`src/rtl/mdu_seq_ctrl.sv`:
```
// Multi-cycle multiply/divide sequencer: shift-add multiplier and restoring divider.
// Optional macro MDU_ZERO_SKIP_EN: zero-operand requests bypass PREP/RUN and go straight to FIX.

module mdu_seq_ctrl #(
  parameter int unsigned WIDTH  = 32,
  parameter logic [2:0]  OP_MUL = 3'b010,
  parameter logic [2:0]  OP_DIV = 3'b011
) (
  input  logic             clk,
  input  logic             reset,
  input  logic             start,
  input  logic [2:0]       aluCtrl,
  input  logic [WIDTH-1:0] src1,
  input  logic [WIDTH-1:0] src2,
  output logic             busy,
  output logic             done,
  output logic [WIDTH-1:0] res_a,
  output logic [WIDTH-1:0] res_b,
  output logic             div_zero
);

  localparam int unsigned CW = (WIDTH > 1) ? $clog2(WIDTH) : 1;
  localparam int unsigned W2 = 2 * WIDTH;

  typedef enum logic [2:0] {
    S_IDLE = 3'd0,
    S_PREP = 3'd1,
    S_RUN  = 3'd2,
    S_FIX  = 3'd3,
    S_DONE = 3'd4
  } state_t;

  state_t           r_state;
  logic             r_is_div;
  logic [WIDTH-1:0] r_src1;
  logic [WIDTH-1:0] r_src2;
  logic             r_neg_a;
  logic             r_neg_b;
  logic [WIDTH-1:0] r_mcand;
  logic [W2-1:0]    r_acc;
  logic [WIDTH-1:0] r_rem;
  logic [CW-1:0]    r_cnt;

  logic             w_req;
  logic             w_skip;
  logic [WIDTH-1:0] w_mag1;
  logic [WIDTH-1:0] w_mag2;
  logic [WIDTH:0]   w_add;
  logic [WIDTH:0]   w_shift;
  logic             w_ge;
  logic [WIDTH-1:0] w_diff;
  logic [WIDTH-1:0] w_rem_nxt;
  logic [W2-1:0]    w_prod;
  logic [WIDTH-1:0] w_quo;
  logic [WIDTH-1:0] w_rmd;

  assign w_req = start && ((aluCtrl == OP_MUL) || (aluCtrl == OP_DIV));

`ifdef MDU_ZERO_SKIP_EN
  assign w_skip = (src2 == '0) || ((src1 == '0) && (aluCtrl == OP_MUL));
`else
  assign w_skip = 1'b0;
`endif

  // Unsigned magnitudes; the most negative value maps to 2^(WIDTH-1), which still fits.
  assign w_mag1 = r_src1[WIDTH-1] ? -r_src1 : r_src1;
  assign w_mag2 = r_src2[WIDTH-1] ? -r_src2 : r_src2;

  // Multiply step: conditionally add multiplicand into the high half, then shift right.
  assign w_add = {1'b0, r_acc[W2-1:WIDTH]} + (r_acc[0] ? {1'b0, r_mcand} : '0);

  // Divide step: shift next dividend bit into the partial remainder and trial-subtract.
  assign w_shift   = {r_rem, r_acc[WIDTH-1]};
  assign w_ge      = (w_shift >= {1'b0, r_mcand});
  assign w_diff    = WIDTH'(w_shift - {1'b0, r_mcand});
  assign w_rem_nxt = w_ge ? w_diff : w_shift[WIDTH-1:0];

  assign w_prod = r_neg_a ? -r_acc : r_acc;
  assign w_quo  = r_neg_a ? -r_acc[WIDTH-1:0] : r_acc[WIDTH-1:0];
  assign w_rmd  = r_neg_b ? -r_rem : r_rem;

  always_ff @(posedge clk) begin
    if (reset) begin
      r_state  <= S_IDLE;
      busy     <= 1'b0;
      done     <= 1'b0;
      res_a    <= '0;
      res_b    <= '0;
      div_zero <= 1'b0;
      r_cnt    <= '0;
      r_is_div <= 1'b0;
      r_src1   <= '0;
      r_src2   <= '0;
      r_neg_a  <= 1'b0;
      r_neg_b  <= 1'b0;
      r_mcand  <= '0;
      r_acc    <= '0;
      r_rem    <= '0;
    end else begin
      case (r_state)
        S_IDLE, S_DONE: begin
          done <= 1'b0;
          if (w_req) begin
            r_src1   <= src1;
            r_src2   <= src2;
            r_is_div <= (aluCtrl == OP_DIV);
            div_zero <= 1'b0;
            busy     <= 1'b1;
            // Zeroed datapath doubles as the zero result on the skip path.
            r_acc    <= '0;
            r_rem    <= '0;
            r_neg_a  <= 1'b0;
            r_neg_b  <= 1'b0;
            r_state  <= w_skip ? S_FIX : S_PREP;
          end else begin
            busy    <= 1'b0;
            r_state <= S_IDLE;
          end
        end

        S_PREP: begin
          r_neg_a <= r_src1[WIDTH-1] ^ r_src2[WIDTH-1];
          r_neg_b <= r_is_div & r_src1[WIDTH-1];
          r_mcand <= r_is_div ? w_mag2 : w_mag1;
          r_acc   <= {{WIDTH{1'b0}}, (r_is_div ? w_mag1 : w_mag2)};
          r_rem   <= '0;
          r_cnt   <= '0;
          r_state <= S_RUN;
        end

        S_RUN: begin
          if (r_is_div) begin
            r_rem             <= w_rem_nxt;
            r_acc[WIDTH-1:0]  <= {r_acc[WIDTH-2:0], w_ge};
          end else begin
            r_acc <= {w_add, r_acc[WIDTH-1:1]};
          end
          r_cnt <= r_cnt + CW'(1);
          if (r_cnt == CW'(WIDTH - 1)) begin
            r_state <= S_FIX;
          end
        end

        S_FIX: begin
          if (r_is_div) begin
            if (r_src2 == '0) begin
              res_a    <= '1;
              res_b    <= r_src1;
              div_zero <= 1'b1;
            end else begin
              res_a <= w_quo;
              res_b <= w_rmd;
            end
          end else begin
            res_a <= w_prod[W2-1:WIDTH];
            res_b <= w_prod[WIDTH-1:0];
          end
          busy    <= 1'b0;
          done    <= 1'b1;
          r_state <= S_DONE;
        end

        default: begin
          busy    <= 1'b0;
          done    <= 1'b0;
          r_state <= S_IDLE;
        end
      endcase
    end
  end

endmodule

```
`config.mk`:
```
export PLATFORM = ihp-sg13g2
export DESIGN_NAME = mdu_seq_ctrl
export DESIGN_NICKNAME = d
export VERILOG_FILES = /design/src/rtl/mdu_seq_ctrl.sv
export SDC_FILE = /design/constraint.sdc
export NUM_CORES = 1
export LEC_CHECK = 0
export ABC_CLOCK_PERIOD_IN_PS = 3470
export BUFFER_PORTS_ARGS = -buffer_cell sg13g2_buf_2
export CAP_MARGIN = 5
export CORE_AREA = 17 17 269 272
export CTS_CLUSTER_DIAMETER = 60
export CTS_CLUSTER_SIZE = 8
export DETAILED_ROUTE_END_ITERATION = 10
export DIE_AREA = 0 0 286 289
export PLACE_DENSITY = 0.89
export RECOVER_POWER = 50
export SYNTH_ARGS = -nofsm -noshare
export SYNTH_HDL_FRONTEND = slang
export SYNTH_SLANG_ARGS = --single-unit
```
`constraint.sdc`:
```
create_clock -name clk -period 3.47 [get_ports clk]
set_input_delay 0.8675 -clock clk [delete_from_list [all_inputs] [get_ports clk]]
set_output_delay 0.8675 -clock clk [all_outputs]
set_load 0.02 [all_outputs]
```
==> results.yml <==
setup_path:
  required_ns: 3.66
  setup.worst_path.start_class: "register"
  arrival_ns: 3.49
  cp_cell_sequence: "or4_1 -> nor4_2 -> nand4_1 -> or4_1 -> nor4_2 -> and4_1 -> nand2b_1 -> nor3_2 -> nand2_1 -> nor3_2 -> nor2b_2 -> nor2b_2 -> buf_4 -> buf_8 -> buf_1 -> nor2_1 -> a21oi_1 -> o21ai_1 -> nor2_1 -> a21oi_1 -> nor2_1"
  end_kind: "register"
  max_stage_delay_ns: 0.28
  crit_slowest_cell: "or4_1"
  crit_fanout: 8
  path_class: "reg -> reg"
  crit_top_cell: "nor2_1"
yosys:
  syn_avg_cell_area_sq_um: 13.1
  ys_seq_elements: 270
  synth_top_area_cell: "dfrbpq_1"
  ys_top_cells_by_area: "dfrbpq_1, nand2_1, a21oi_1"
  dominantRegCellSynth: "dfrbpq_1"
  ys_warn_count: 1
  synth_cells: 2875
  yosysTopAreaCellShare_pct: 35.2
  seq_area_frac_synth_pct: 35.2
  yosys.cell_types.count: 35
  synth_area_sq_um: 37500
  synth_common_cells: "nand2_1, buf_1, a21oi_1, dfrbpq_1, nor2_1"
  post-synth-top-count-cell: "nand2_1"
routing:
  dr_wl_metal4_um: 8620
  avgViaCountPerCell: 6.50
  ant_nets: 0
  vias: 21200
  wirelength_um: 88000
  top_layer_used: "Metal5"
  wl_metal2_um: 41700
  wl_per_cell_um: 26.9
  drc: 0
  route.metal3.wl_um: 37400
  drt-initial-drc-count: 1940
  firstDrtPassIters: 6
clocking:
  numClockSinks: 270
  cts_hold_buf: 0
  clk_latency_ns: 0.32
  cts_max_level: 3
  cts_buffer_depth: 3
  path_clk_slew_ns: 0.03
  cts_root_buf: "buf_8"
  cts_buffers: 46
  cts_tree: "done"
floorplan:
  io-pin-count: 137
  rows: 66
  die_w_um: 286
  taps: 0
  start_util_pct: 59.8
  core_sq_um: 62700
  dieArea_sq_um: 82700
  die_height_um: 289
timing:
  skew_ns: 0.0102
  drv_fanout: 0
  fin_crit_ns: 3.31
  setup_violations: 0
  max_slew_margin_pct: 82.5
  finalMaxSlewViolations: 0
  min_period_over_period_pct: 95.2
  max_freq_mhz: 303
  hold_viol: 0
  tightest_slew_ns: 0.439
final_layout:
  regArea_sq_um: 13200
  final_cell_area_sq_um: 42200
  fillers: 2988
  area_growth_pct: 12.5
  drive_gt1_share_pct: 5.11
  fin_nets: 3323
  num_antenna_cells: 0
  multiInputGateArea_sq_um: 21000
hold_path:
  hp-class: "reg -> reg"
global_routing:
  grt_pass1_vias: 19800
  grt_pass1_wl_um: 135000
  grt_max_degree: 9
  groute.usage.overall_pct: 13.5
  grt_remaining_overflow: 0
  antenna_found_initial: 0
place:
  place.gp.congestion: 0.547
  portBuffers: 136
  placed_area_sq_um: 39900
  hpwl_um: 69400
power:
  power_leakage_nw: 1530
  power_density_nw_per_um2: 186
  peakVddDrop_v: 0.00296
  power_w: 0.00786
job:
  maxCapViolCount: 0
outcome:
  status: "complete, no violations"
==> metal layers <==
| layer | GRT usage, % | vias up |
|---|---|---|
| Metal5 | 0 | - |
| Metal4 | 1.14 | 45 |
| Metal3 | 20.8 | 1332 |
| Metal2 | 33.1 | 9649 |
| Metal1 | - | 10200 |
==> registers in the layout (all words and copies together), names as in the netlist <==
signal,cells
r_mcand,32
r_is_div,1
div_zero,1
r_src1,32
r_neg_b,1
busy,1
r_neg_a,1
r_rem,32
res_a,32
done,1
r_acc,64
r_state,3
r_cnt,5
res_b,32
r_src2,32
==> metrics by stage <==
stage	instances	util, %	setup WS (ns)	TNS (ns)	hold WS (ns)
detailed placement	3184	63.6	-0.0149	-0.0149	0.289
global route	3266	67.3	-0.0584	-0.475	0.312
finish	3266	67.3	0.165	0	0.298
CTS	3245	67.1	0.00480	0	0.297
floorplan	3144	-	0.270	0	0.278
global placement	3184	63.6	0.139	0	0.279
==> worst paths after layout <==
kind | startpoint | end | slack (ns) | cells past startpoint
worst max-delay path | r_src2[0] | res_b[8] | 0.16 | 21
worst min-delay path | r_src2[8] | r_src2[8] | 0.30 | 2
worst max register to register | r_src2[0] | res_b[8] | 0.16 | 21
worst min register to register | r_src2[8] | r_src2[8] | 0.30 | 2
==> critical path: cells and delay by family (launching register included) <==
| family | cells | cell delay [ns] |
|---|---|---|
| and+or+nand+nor | 15 | 2.38 |
| AOI/OAI and AO/OA | 3 | 0.21 |
| DFF | 1 | 0.22 |
| buffers and inverters | 3 | 0.37 |
==> repair_timing <==
item                       4_1_cts  5_1_grt
gates resized for setup          2       22
pin swaps                        1       14
setup endpoints to repair        9       87
setup buffers                    0       21
==> report_power, final <==
| part | internal (W) | switching [W] |
|---|---|---|
| Clock | 0.00195 | 0.00100 |
| Sequential | 0.00426 | 0.0000275 |
| Combinational | 0.000228 | 0.000392 |
==> cell type report <==
cell class	count	share of cell area (%)
clock inverter	9	0.142
timing repair buffer	445	8.09
sequential	270	31.3
inverter	78	1.01
tie	270	4.64
clock buffer	52	5.02
multi-input combinational	2142	49.8
==> cell usage in the layout, fill, tap and decap left out, drive strengths merged <==
| cell | instances |
|---|---|
| nand2b | 45 |
| and2 | 40 |
| a21o | 18 |
| nand3b | 13 |
| o21ai | 245 |
| a221oi | 40 |
| and4 | 2 |
| and3 | 16 |
| nand3 | 52 |
| or2 | 35 |
| nand4 | 20 |
| buf | 497 |
| nor3 | 43 |
| inv | 87 |
| xnor2 | 182 |
| or4 | 11 |
| or3 | 21 |
| mux2 | 63 |
| dfrbpq | 270 |
| a22oi | 88 |
| nor2 | 253 |
| a21oi | 310 |
| tiehi | 270 |
| nor2b | 31 |
| nand2 | 508 |
| nor4 | 18 |
| xor2 | 88 |
==> kinds of logic after synthesis <==
group / synth area share, %
and+or+nand+nor: 24.2
xor gates and xnor gates: 10.4
DFF: 35.2
buffers and inverters: 8.95
other: 0.0193
AOI/OAI and AO/OA: 18.1
muxes: 3.05
Power figures use the tool's default switching activity.
